<file path="src/rtl/debug_mem_arb.sv">
// Round-robin arbiter that shares one valid/ready memory port between the debug
// module's abstract-command path (A) and its system-bus path (S), with a response timeout.
module debug_mem_arb #(
  parameter int unsigned AW      = 32,
  parameter int unsigned DW      = 32,
  parameter int unsigned TIMEOUT = 256
) (
  input  logic            CLK,
  input  logic            RST,
  input  logic            A_REQ,
  input  logic            A_WR,
  input  logic [AW-1:0]   A_AD,
  input  logic [DW/8-1:0] A_ST,
  input  logic [DW-1:0]   A_WD,
  output logic            A_ACK,
  output logic            A_ERR,
  output logic [DW-1:0]   A_RD,
  input  logic            S_REQ,
  input  logic            S_WR,
  input  logic [AW-1:0]   S_AD,
  input  logic [DW/8-1:0] S_ST,
  input  logic [DW-1:0]   S_WD,
  output logic            S_ACK,
  output logic            S_ERR,
  output logic [DW-1:0]   S_RD,
  output logic            M_VALID,
  input  logic            M_READY,
  output logic            M_WR,
  output logic [AW-1:0]   M_AD,
  output logic [DW/8-1:0] M_ST,
  output logic [DW-1:0]   M_WD,
  input  logic            M_RVALID,
  input  logic [DW-1:0]   M_RDATA
);

  localparam int unsigned SW = DW / 8;
  localparam int unsigned CW = $clog2(TIMEOUT) + 1;
  localparam logic [CW-1:0] CNT_LAST = CW'(TIMEOUT - 1);

  typedef enum logic [1:0] {
    IDLE,
    ADDR,
    RESP,
    DONE
  } state_t;

  state_t          state_q;
  logic            ptr_q;     // 0: A has priority, 1: S has priority
  logic            win_q;     // 0: A owns the transaction, 1: S
  logic            wr_q;
  logic [CW-1:0]   cnt_q;
  logic            m_valid_q;
  logic            m_wr_q;
  logic [AW-1:0]   m_ad_q;
  logic [SW-1:0]   m_st_q;
  logic [DW-1:0]   m_wd_q;
  logic            a_ack_q;
  logic            a_err_q;
  logic [DW-1:0]   a_rd_q;
  logic            s_ack_q;
  logic            s_err_q;
  logic [DW-1:0]   s_rd_q;

  logic            grant_s_d;
  logic            fin_d;
  logic            fin_err_d;
  logic [DW-1:0]   fin_rd_d;

  always_comb begin
    grant_s_d = S_REQ;
    if (A_REQ && S_REQ) begin
      grant_s_d = ptr_q;
    end
  end

  // A timeout wins over an address handshake in the same cycle; a response does not.
  always_comb begin
    fin_err_d = 1'b0;
    fin_d     = 1'b0;
    if (state_q == ADDR) begin
      fin_err_d = (cnt_q == CNT_LAST);
      fin_d     = fin_err_d;
    end else if (state_q == RESP) begin
      fin_err_d = !M_RVALID && (cnt_q == CNT_LAST);
      fin_d     = M_RVALID || fin_err_d;
    end
    fin_rd_d = (fin_err_d || wr_q) ? '0 : M_RDATA;
  end

  always_ff @(posedge CLK or posedge RST) begin
    if (RST) begin
      state_q   <= IDLE;
      ptr_q     <= 1'b0;
      win_q     <= 1'b0;
      wr_q      <= 1'b0;
      cnt_q     <= '0;
      m_valid_q <= 1'b0;
      m_wr_q    <= 1'b0;
      m_ad_q    <= '0;
      m_st_q    <= '0;
      m_wd_q    <= '0;
      a_ack_q   <= 1'b0;
      a_err_q   <= 1'b0;
      a_rd_q    <= '0;
      s_ack_q   <= 1'b0;
      s_err_q   <= 1'b0;
      s_rd_q    <= '0;
    end else begin
      a_ack_q <= 1'b0;
      a_err_q <= 1'b0;
      a_rd_q  <= '0;
      s_ack_q <= 1'b0;
      s_err_q <= 1'b0;
      s_rd_q  <= '0;

      case (state_q)
        IDLE: begin
          if (A_REQ || S_REQ) begin
            win_q     <= grant_s_d;
            ptr_q     <= ~grant_s_d;
            wr_q      <= grant_s_d ? S_WR : A_WR;
            cnt_q     <= '0;
            m_valid_q <= 1'b1;
            m_wr_q    <= grant_s_d ? S_WR : A_WR;
            m_ad_q    <= grant_s_d ? S_AD : A_AD;
            m_st_q    <= grant_s_d ? S_ST : A_ST;
            m_wd_q    <= grant_s_d ? S_WD : A_WD;
            state_q   <= ADDR;
          end
        end
        ADDR, RESP: begin
          cnt_q <= cnt_q + CW'(1);
          if (fin_d || (state_q == ADDR && M_READY)) begin
            m_valid_q <= 1'b0;
            m_wr_q    <= 1'b0;
            m_ad_q    <= '0;
            m_st_q    <= '0;
            m_wd_q    <= '0;
          end
          if (fin_d) begin
            state_q <= DONE;
            if (win_q) begin
              s_ack_q <= 1'b1;
              s_err_q <= fin_err_d;
              s_rd_q  <= fin_rd_d;
            end else begin
              a_ack_q <= 1'b1;
              a_err_q <= fin_err_d;
              a_rd_q  <= fin_rd_d;
            end
          end else if (state_q == ADDR && M_READY) begin
            state_q <= RESP;
          end
        end
        DONE: begin
          state_q <= IDLE;
        end
        default: begin
          state_q <= IDLE;
        end
      endcase
    end
  end

  assign M_VALID = m_valid_q;
  assign M_WR    = m_wr_q;
  assign M_AD    = m_ad_q;
  assign M_ST    = m_st_q;
  assign M_WD    = m_wd_q;
  assign A_ACK   = a_ack_q;
  assign A_ERR   = a_err_q;
  assign A_RD    = a_rd_q;
  assign S_ACK   = s_ack_q;
  assign S_ERR   = s_err_q;
  assign S_RD    = s_rd_q;

endmodule

</file>
<file path="config.mk">
export PLATFORM = ihp-sg13g2
export DESIGN_NAME = debug_mem_arb
export DESIGN_NICKNAME = d
export VERILOG_FILES = /design/src/rtl/debug_mem_arb.sv
export SDC_FILE = /design/constraint.sdc
export NUM_CORES = 1
export LEC_CHECK = 0
export ABC_CLOCK_PERIOD_IN_PS = 6050
export BUFFER_PORTS_ARGS = -buffer_cell sg13g2_buf_2
export CAP_MARGIN = 25
export CORE_MARGIN = 35
export CORE_UTILIZATION = 42
export CTS_BUF_LIST = sg13g2_buf_8
export CTS_CLUSTER_SIZE = 4
export DETAILED_ROUTE_END_ITERATION = 10
export PLACE_DENSITY = 0.68
export SLEW_MARGIN = 20
export SYNTH_ARGS = -nofsm -noshare
export SYNTH_HDL_FRONTEND = slang
export SYNTH_SLANG_ARGS = --single-unit
</file>
<file path="constraint.sdc">
create_clock -name CLK -period 6.05 [get_ports CLK]
set_input_delay 0.605 -clock CLK [delete_from_list [all_inputs] [get_ports CLK]]
set_output_delay 0.605 -clock CLK [all_outputs]
set_load 0.005 [all_outputs]
</file>
==> results.md, run 1 <==
| Metric | Value |
|:---|:---|
| Bufs and invs on worst path | 4 |
| Metal4 wire length | 632 um |
| Inserted Clock Buffers | 49 |
| Fill cell total of the finished layout | 1621 |
| Pre-Repair DR Iteration Count | 4 |
| Area of the multi-input gates | 4470 sq um |
| Leading cell type in the layout, fill and taps excluded | sg13g2_buf_2 |
| Final cell area excluding filler cells | 16700 sq um |
| Via count of the first global-routing pass | 6342 |
| Number of levels the H-tree was split into | 5 |
| Violation count after the first detailed-routing iteration | 458 |
| Sum of overflow across all layers after global routing | 0 |
| Critical Path Sink Type | flip-flop |
| Overall fraction of global-route tracks in use | 8.22% |
| Metal3 WL post-DR | 13900 um |
| Height of the die | 245 um |
| Post-layout utilization of the core | 56.3% |
| Metal4 track demand over resource in global routing | 0% |
| Tap cell count | 0 |
| Cell internal power dissipation | 2770 uW |
| Type of origin of the critical path | flip-flop |
| TNS Setup | 0 ps |
| Violated checks | fanout limit |
| Final weighted congestion in routability-driven placement | 0.590 |
| Highest fanout seen on the critical path | 8 |
| Cell types occupying the most area after synthesis | sg13g2_dfrbpq_1 (58%), sg13g2_mux2_1 (10%), sg13g2_o21ai_1 (5.7%) |
| CP Class | reg -> reg |
| Insertion delay of the later-clocked pin in the worst-skew pair | 310 ps |
| Cell type contributing the most total cell area after synthesis | sg13g2_dfrbpq_1 |
| Number of antenna violations at the first check in global routing | 0 |
| Yosys top cell area share | 58.1% |
| Total of flip-flops plus latches after synthesis | 152 |
| Max-fanout violation count | 1 |
| RSZ-0062 raised after global routing | no |
| TritonCTS Sinks | 152 |
| Routing usage on Metal3 | 10.7% |
| Final Setup Violations | 0 |
| Vias post-DR | 6102 |
| First-pass GRT wire length | 52600 um |
| Post-synthesis average cell area | 20.4 sq um |
| Cell chain of the critical path | nor2b_1 > a22oi_1 > o21ai_1 > buf_1 > buf_1 > buf_1 > buf_1 > mux2_1 |
| Hold/Removal Path Class | reg -> reg |
| Max Clock Skew | 10.3 ps |
| Peak Freq | 0.438 GHz |
| Horiz. Die Dim | 245 um |
| Number of nets in the layout | 1206 |
| Final HPWL from detailed placement | 32300 um |
| Starting utilization of the core area | 43.3% |
| Port Buffers | 313 |
| Synthesis Warnings | 1 |
| Final worst-path cycle share | 37.7% |
| Proportion of power drawn by the clock network | 24.8% |
| Diode insertion count for antenna repair | 0 |
| Maximum number of pins on one net before global-route repair | 17 |
| Required time reported for the critical path endpoint | 6230 ps |
| Detailed-route vias per instance | 5.89 |
| Register area | 7450 sq um |
| Post-Synthesis Net Count | 804 |
| Clk pin slew, worst setup/hold paths | 20 ps |
| Non-filler instance count after layout | 1036 |
| Total power divided by cell area | 218 nW/um^2 |
| Arrival @ worst endpoint | 2460 ps |
| Instance count after placement with tap cells included | 979 |
| Total power draw | 3640 uW |
| Final hold violations | 0 |
| Worst hold path cell count | 1 |
| Net switching fraction of the power | 24.0% |
| Cells after synthesis | 628 |
| Count of max-cap constraint violations | 0 |
| Global routing Metal2 resource utilization | 23.6% |
| Most frequent cell on the critical path | sg13g2_buf_1 |
| Post-detailed-placement cell area | 15500 sq um |
| Remaining number of nets flagged by the antenna check after routing | 0 |
| Total count of max-transition violations in the final report | 0 |
| Routed length on Metal2 | 23800 um |
| Slew headroom | 78.9% |
| DRT Wirelength | 38400 um |
| Leakage power of the design | 0.923 uW |
| Average detailed-routed wire length per instance | 37.1 um |
| Number of top-level pins | 314 |
| Psw | 875 uW |
| Root Buffer | sg13g2_buf_8 |
| Core region area | 29600 sq um |
| Number of cell rows | 45 |
| Post-CTS resize count | 0 |
| Cell area after synthesis | 12800 sq um |
| Longest individual stage delay on the worst path | 450 ps |
| Commonest non-fill, non-tap cells in the layout | sg13g2_buf_2 (313), sg13g2_dfrbpq_1 (152), sg13g2_buf_1 (95) |
| Fraction of layout cells with a size suffix above 1 | 35.6% |
| Part of the Yosys area used for sequential elements | 58.1% |
| Post-CTS Repair Setup Buffers | 0 |
| Slew at the pin with the worst max-slew slack | 528 ps |
| Drt drc | 0 |
| Busiest metal layer after global routing | Metal2 |
| CTS max path bufs | 3 |
| Share of power burned in registers | 48.9% |
| Post-synth cell types | 30 |
| Time the worst path needs with I/O delays and setup | 2280 ps |
| Die area | 59900 sq um |
| Cell depth of the worst setup path | 8 |
| Category of cells accounting for the largest share of critical-path delay | buffers and inverters |
| Run status | finished, violations left |
| Cell type of the slowest stage on the worst timing path | sg13g2_o21ai_1 |
| Synthesis-to-finish area growth | 30.1% |
| Hold buffers post-CTS | 0 |
| Path depth of the worst reg2reg path | 8 |
| Combinational power share | 26.2% |
| Peak ir drop on the vdd network | 2.00 mV |
| CTS tree | done |
-- worst reg2reg max path, stage by stage, from the launching register on --
cell             delay (ps)
sg13g2_dfrbpq_1         250
sg13g2_nor2b_1          280
sg13g2_a22oi_1          110
sg13g2_o21ai_1          450
sg13g2_buf_1            270
sg13g2_buf_1            170
sg13g2_buf_1            180
sg13g2_buf_1            230
sg13g2_mux2_1           220
-- worst paths after layout --
path	startpoint	to	slack, ps
worst min-delay path	M_VALID	M_VALID	310
worst min register to register	M_VALID	M_VALID	310
worst max-delay path	state_q[0]	M_AD[28]	3770
max in group asynchronous	RST	M_AD[10]	4150
worst max register to register	state_q[0]	M_AD[28]	3770
min in group asynchronous	RST	S_RD[25]	640
-- synth_stat cells --
master,n
sg13g2_nand2_1,4
sg13g2_and2_1,70
sg13g2_mux2_1,73
sg13g2_and3_1,1
sg13g2_buf_16,8
sg13g2_nand3_1,70
sg13g2_nor4_2,3
sg13g2_dfrbpq_1,152
sg13g2_nor3_2,1
sg13g2_nor2b_1,3
sg13g2_nor4_1,2
sg13g2_a22oi_1,2
sg13g2_buf_1,35
sg13g2_buf_4,1
sg13g2_a21oi_1,73
sg13g2_o21ai_1,80
sg13g2_xnor2_1,2
sg13g2_buf_2,5
sg13g2_nor3_1,1
sg13g2_and4_1,1
sg13g2_nor2b_2,1
sg13g2_nand2b_1,3
sg13g2_inv_1,6
sg13g2_buf_8,8
sg13g2_inv_2,1
sg13g2_nand4_1,3
sg13g2_nor2_1,12
sg13g2_or2_1,1
sg13g2_a21o_1,5
sg13g2_nor2_2,1
-- sequential cells by signal, indices dropped and copies added (netlist names) --
signal   count
state_q      2
A_ERR        1
A_ACK        1
M_WD        32
M_VALID      1
M_AD        32
A_RD        32
S_ACK        1
S_ERR        1
wr_q         1
M_WR         1
cnt_q        9
M_ST         4
S_RD        32
win_q        1
ptr_q        1
-- power groups by stage --
stage          Clock [uW]  Combinational (uW)  Sequential [uW]
6_report              905                 956             1780
5_1_grt               959                1050             1800
4_1_cts               914                 967             1780
3_5_place_dp            0                 957             1790
3_3_place_gp            0                 951             1790
2_1_floorplan           0                 784             1780
-- cell families after synthesis --
family | Yosys count | share of synthesized area (%)
and+or+nand+nor | 177 | 12.8
buffers and inverters | 64 | 7.06
DFF | 152 | 58.1
muxes | 73 | 10.3
xor gates and xnor gates | 2 | 0.226
AOI/OAI and AO/OA | 160 | 11.5
-- layer usage --
metal	up-vias	share of wire, %
Metal1	3129	-
Metal2	2869	62
Metal3	104	36
Metal4	0	1.6
Metal5	-	0
-- per-stage QoR --
step / hold slack [ps] / setup WS (ps)
2_1_floorplan: 275 / 2650
3_3_place_gp: 301 / 3620
3_5_place_dp: 306 / 3550
4_1_cts: 306 / 3750
5_1_grt: 329 / 3530
6_report: 309 / 3770
-- area by class of cell --
type / count / share of cell area [%]
Sequential cell: 152 / 44.6
Clock buffer: 49 / 6.93
Timing Repair Buffer: 408 / 21.1
Clock inverter: 8 / 0.261
Multi-Input combinational cell: 412 / 26.8
Inverter: 7 / 0.239
(Power assumes the default switching activity.)
==> inputs of run 2 (changes only) <==
--- a/config.mk
+++ b/config.mk
@@ -5,7 +5,8 @@
 export SDC_FILE = /design/constraint.sdc
 export NUM_CORES = 1
 export LEC_CHECK = 0
-export ABC_CLOCK_PERIOD_IN_PS = 6050
+export ABC_AREA = 1
+export ABC_CLOCK_PERIOD_IN_PS = 2000
 export BUFFER_PORTS_ARGS = -buffer_cell sg13g2_buf_2
 export CAP_MARGIN = 25
 export CORE_MARGIN = 35
@@ -13,7 +14,7 @@
 export CTS_BUF_LIST = sg13g2_buf_8
 export CTS_CLUSTER_SIZE = 4
 export DETAILED_ROUTE_END_ITERATION = 10
-export PLACE_DENSITY = 0.68
+export PLACE_DENSITY = 0.71
 export SLEW_MARGIN = 20
 export SYNTH_ARGS = -nofsm -noshare
 export SYNTH_HDL_FRONTEND = slang
==> constraint.sdc (replaced) <==
create_clock -name CLK -period 2 [get_ports CLK]
set_input_delay 0.2 -clock CLK [delete_from_list [all_inputs] [get_ports CLK]]
set_output_delay 0.2 -clock CLK [all_outputs]
set_load 0.005 [all_outputs]
==> results.md, run 2 <==
| Metric | Value | vs previous |
|:---|:---|:---|
| Cell internal power dissipation | 8570 uW | +210% |
| Total count of max-transition violations in the final report | 0 | unchanged |
| Post-CTS Repair Setup Buffers | 0 | unchanged |
| Longest individual stage delay on the worst path | 250 ps | -200 ps |
| Number of nets in the layout | 1408 | +17% |
| Final hold violations | 0 | unchanged |
| Most frequent cell on the critical path | sg13g2_buf_1 |  |
| Peak ir drop on the vdd network | 13.7 mV | +590% |
| Detailed-route vias per instance | 5.54 | -6.0% |
| Horiz. Die Dim | 246 um | +0.40% |
| Number of cell rows | 45 | unchanged |
| Violated checks | fanout limit |  |
| Highest fanout seen on the critical path | 8 | unchanged |
| Worst hold path startpoint | M_RDATA[2] |  |
| Combinational power share | 30.8% | +4.6 points |
| Psw | 3400 uW | +290% |
| Cells after synthesis | 809 | +29% |
| Synthesis Warnings | 1 | unchanged |
| Port Buffers | 313 | unchanged |
| Bufs and invs on worst path | 4 | unchanged |
| Type of origin of the critical path | flip-flop |  |
| Number of top-level pins | 314 | unchanged |
| Max Clock Skew | 5.45 ps | -4.84 ps |
| Cell types occupying the most area after synthesis | sg13g2_dfrbpq_1 (57%), sg13g2_nand2_1 (8.3%), sg13g2_nand3_1 (7.7%) |  |
| RSZ-0062 raised after global routing | no |  |
| Most common library cells after synthesis | sg13g2_dfrbpq_1 (152), sg13g2_nand2_1 (149), sg13g2_nand3_1 (110), sg13g2_inv_1 (89), sg13g2_o21ai_1 (78) |  |
| Fraction of layout cells with a size suffix above 1 | 31.0% | -4.6 points |
| Remaining number of nets flagged by the antenna check after routing | 0 | unchanged |
| Slew headroom | 90.3% | +11 points |
| Total power divided by cell area | 694 nW/um^2 | +220% |
| Leakage power of the design | 0.899 uW | -2.6% |
| Post-detailed-placement cell area | 16000 sq um | +3.5% |
| Number of levels the H-tree was split into | 5 | unchanged |
| Violation count after the first detailed-routing iteration | 457 | -0.22% |
| Worst reg2reg path startpoint | state_q[0] |  |
| Post-synth cell types | 23 | -23% |
| Max-fanout violation count | 1 | unchanged |
| Diode insertion count for antenna repair | 0 | unchanged |
| Category of cells accounting for the largest share of critical-path delay | buffers and inverters |  |
| Final weighted congestion in routability-driven placement | 0.593 | +0.42% |
| Post-Place Setup Slack | 382 ps | -3170 ps |
| Peak Freq | 0.617 GHz | +41% |
| Sum of overflow across all layers after global routing | 0 | unchanged |
| Min-Delay Endpoint | S_RD[2] |  |
| Required time reported for the critical path endpoint | 2180 ps | -4050 ps |
| Share of power burned in registers | 46.4% | -2.5 points |
| Average detailed-routed wire length per instance | 31.0 um | -16% |
| Drt drc | 0 | unchanged |
| Cell area after synthesis | 13000 sq um | +1.1% |
| Library cell with the highest instance count after synthesis | sg13g2_dfrbpq_1 |  |
| Root Buffer | sg13g2_buf_8 |  |
| Cell chain of the critical path | inv_1 > nor2_1 > nor2_1 > buf_1 > buf_1 > buf_1 > o21ai_1 > a21oi_1 > nand3_1 > nand2_1 |  |
| Cell type contributing the most total cell area after synthesis | sg13g2_dfrbpq_1 |  |
| Part of the Yosys area used for sequential elements | 57.4% | -0.64 points |
| Slew at the pin with the worst max-slew slack | 244 ps | -284 ps |
| Path depth of the worst reg2reg path | 10 | +2 |
| TritonCTS Sinks | 152 | unchanged |
| Starting utilization of the core area | 43.5% | +0.24 points |
| CP Class | reg -> reg |  |
| TNS Setup | 0 ps | unchanged |
| Overall fraction of global-route tracks in use | 8.18% | -0.045 points |
| Post-Synthesis Net Count | 985 | +23% |
| DRT Wirelength | 38400 um | about the same |
| Vias post-DR | 6853 | +12% |
| Final HPWL from detailed placement | 32200 um | -0.37% |
| Height of the die | 246 um | +0.40% |
| Most used flip-flop cell after synthesis | sg13g2_dfrbpq_1 |  |
| Via count of the first global-routing pass | 6824 | +7.6% |
| Register area | 7450 sq um | unchanged |
| Final worst-path cycle share | 81.0% | +43 points |
| Count of max-cap constraint violations | 0 | unchanged |
| Critical register-to-register path endpoint | M_AD[31] |  |
| Net switching fraction of the power | 28.4% | +4.4 points |
| Yosys top cell area share | 57.4% | -0.64 points |
| Worst-case register-to-register setup slack | 380 ps | -3390 ps |
| Insertion delay of the later-clocked pin in the worst-skew pair | 300 ps | about the same |
| CTS max path bufs | 3 | unchanged |
| Total of flip-flops plus latches after synthesis | 152 | unchanged |
| Maximum number of pins on one net before global-route repair | 17 | unchanged |
| Critical Path Sink Type | flip-flop |  |
| Commonest non-fill, non-tap cells in the layout | sg13g2_buf_2 (322), sg13g2_dfrbpq_1 (152), sg13g2_nand2_1 (149) |  |
| First-pass GRT wire length | 54300 um | +3.2% |
| Leading cell type in the layout, fill and taps excluded | sg13g2_buf_2 |  |
| Arrival @ worst endpoint | 1800 ps | -660 ps |
| Time the worst path needs with I/O delays and setup | 1620 ps | -663 ps |
| Die area | 60400 sq um | +0.79% |
| Pre-Repair DR Iteration Count | 4 | unchanged |
| Number of antenna violations at the first check in global routing | 0 | unchanged |
| Inserted Clock Buffers | 49 | unchanged |
| Final Setup Violations | 0 | unchanged |
| Run status | finished, violations left |  |
| Hold/Removal Path Class | in -> reg |  |
| Core region area | 29800 sq um | +0.55% |
| CTS tree | done |  |
| Worst hold path cell count | 3 | +2 |
| Proportion of power drawn by the clock network | 22.9% | -1.9 points |
| Slack of the critical path | 380 ps | -3390 ps |
| Hold buffers post-CTS | 0 | unchanged |
| Final cell area excluding filler cells | 17200 sq um | +3.3% |
| Post-CTS resize count | 0 | unchanged |
| Clk pin slew, worst setup/hold paths | 30 ps | about the same |
| Fill cell total of the finished layout | 1622 | +0.062% |
| Post-synthesis average cell area | 16.0 sq um | -22% |
| Cell type of the slowest stage on the worst timing path | sg13g2_buf_1 |  |
| Tap cell count | 0 | unchanged |
| Synthesis-to-finish area growth | 32.9% |  |
| Area of the multi-input gates | 4330 sq um | -3.2% |
## run 2: cell count changes after synthesis, sizes merged, moves of 4 or more
cell,before,now
inv,7,90
nand2,4,153
mux2,73,0
and2,70,1
buf,57,61
nor2b,4,66
nor4,5,0
nand3,70,110
a21o,5,1
## run 2: worst max-delay path by stage
stage               startpoint        to  slack [ps]  cells after the start
floorplan                  RST     A_ACK         270                      1
global placement      cnt_q[0]  M_WD[15]         450                      9
detailed placement    cnt_q[0]  M_WD[17]         380                      9
CTS                 state_q[0]  M_AD[31]         370                     10
global route        state_q[0]  M_AD[31]         180                     10
finish              state_q[0]  M_AD[31]         380                     10
## run 2: through the flow
stage	util [%]	hold slack (ps)	power (uW)	instances
global route	57.8	34.0	12700	1238
finish	57.8	73.7	12000	1238
CTS	57.8	47.5	12100	1238
global placement	53.8	275	9240	1181
detailed placement	53.8	277	9310	1181
floorplan	-	258	8020	809
## run 2: cells by family (layout without fill, tap and decap cells)
logic type / count (synthesis) / after routing / synth area share (%)
simple gates: 351 / 351 / 22.5
flops: 152 / 152 / 57.4
buf+inv: 151 / 580 / 9.19
compound gates: 155 / 155 / 10.9
## run 2: worst min-delay path: cells and delay by family
| family | cells | cell delay, ps |
|---|---|---|
| buffers and inverters | 1 | 60 |
| and+or+nand+nor | 2 | 80 |
## run 2: area by class of cell
| cell class | instances | share of cell area, % |
|---|---|---|
| Clock buffer | 49 | 6.71 |
| Inverter | 90 | 2.86 |
| Multi-Input combinational cell | 506 | 25.1 |
| Timing Repair Buffer | 433 | 21.8 |
| Sequential cell | 152 | 43.2 |
| Clock inverter | 8 | 0.253 |
## run 2: power by group through the flow
stage / Sequential [uW] / Clock, uW / Combinational (uW)
floorplan: 5580 / 0 / 2440
detailed placement: 5580 / 0 / 3730
global route: 5600 / 2900 / 4170
global placement: 5570 / 0 / 3670
finish: 5550 / 2740 / 3680
CTS: 5550 / 2770 / 3740
## run 2: routing by layer
metal	vias to the layer above	part of all wire [%]	track usage, %	wire length, um
Metal5	-	0.057	0	22
Metal3	153	40	11.8	15300
Metal4	8	2.6	0.0771	982
Metal2	3099	58	21.9	22100
Metal1	3593	-	-	-
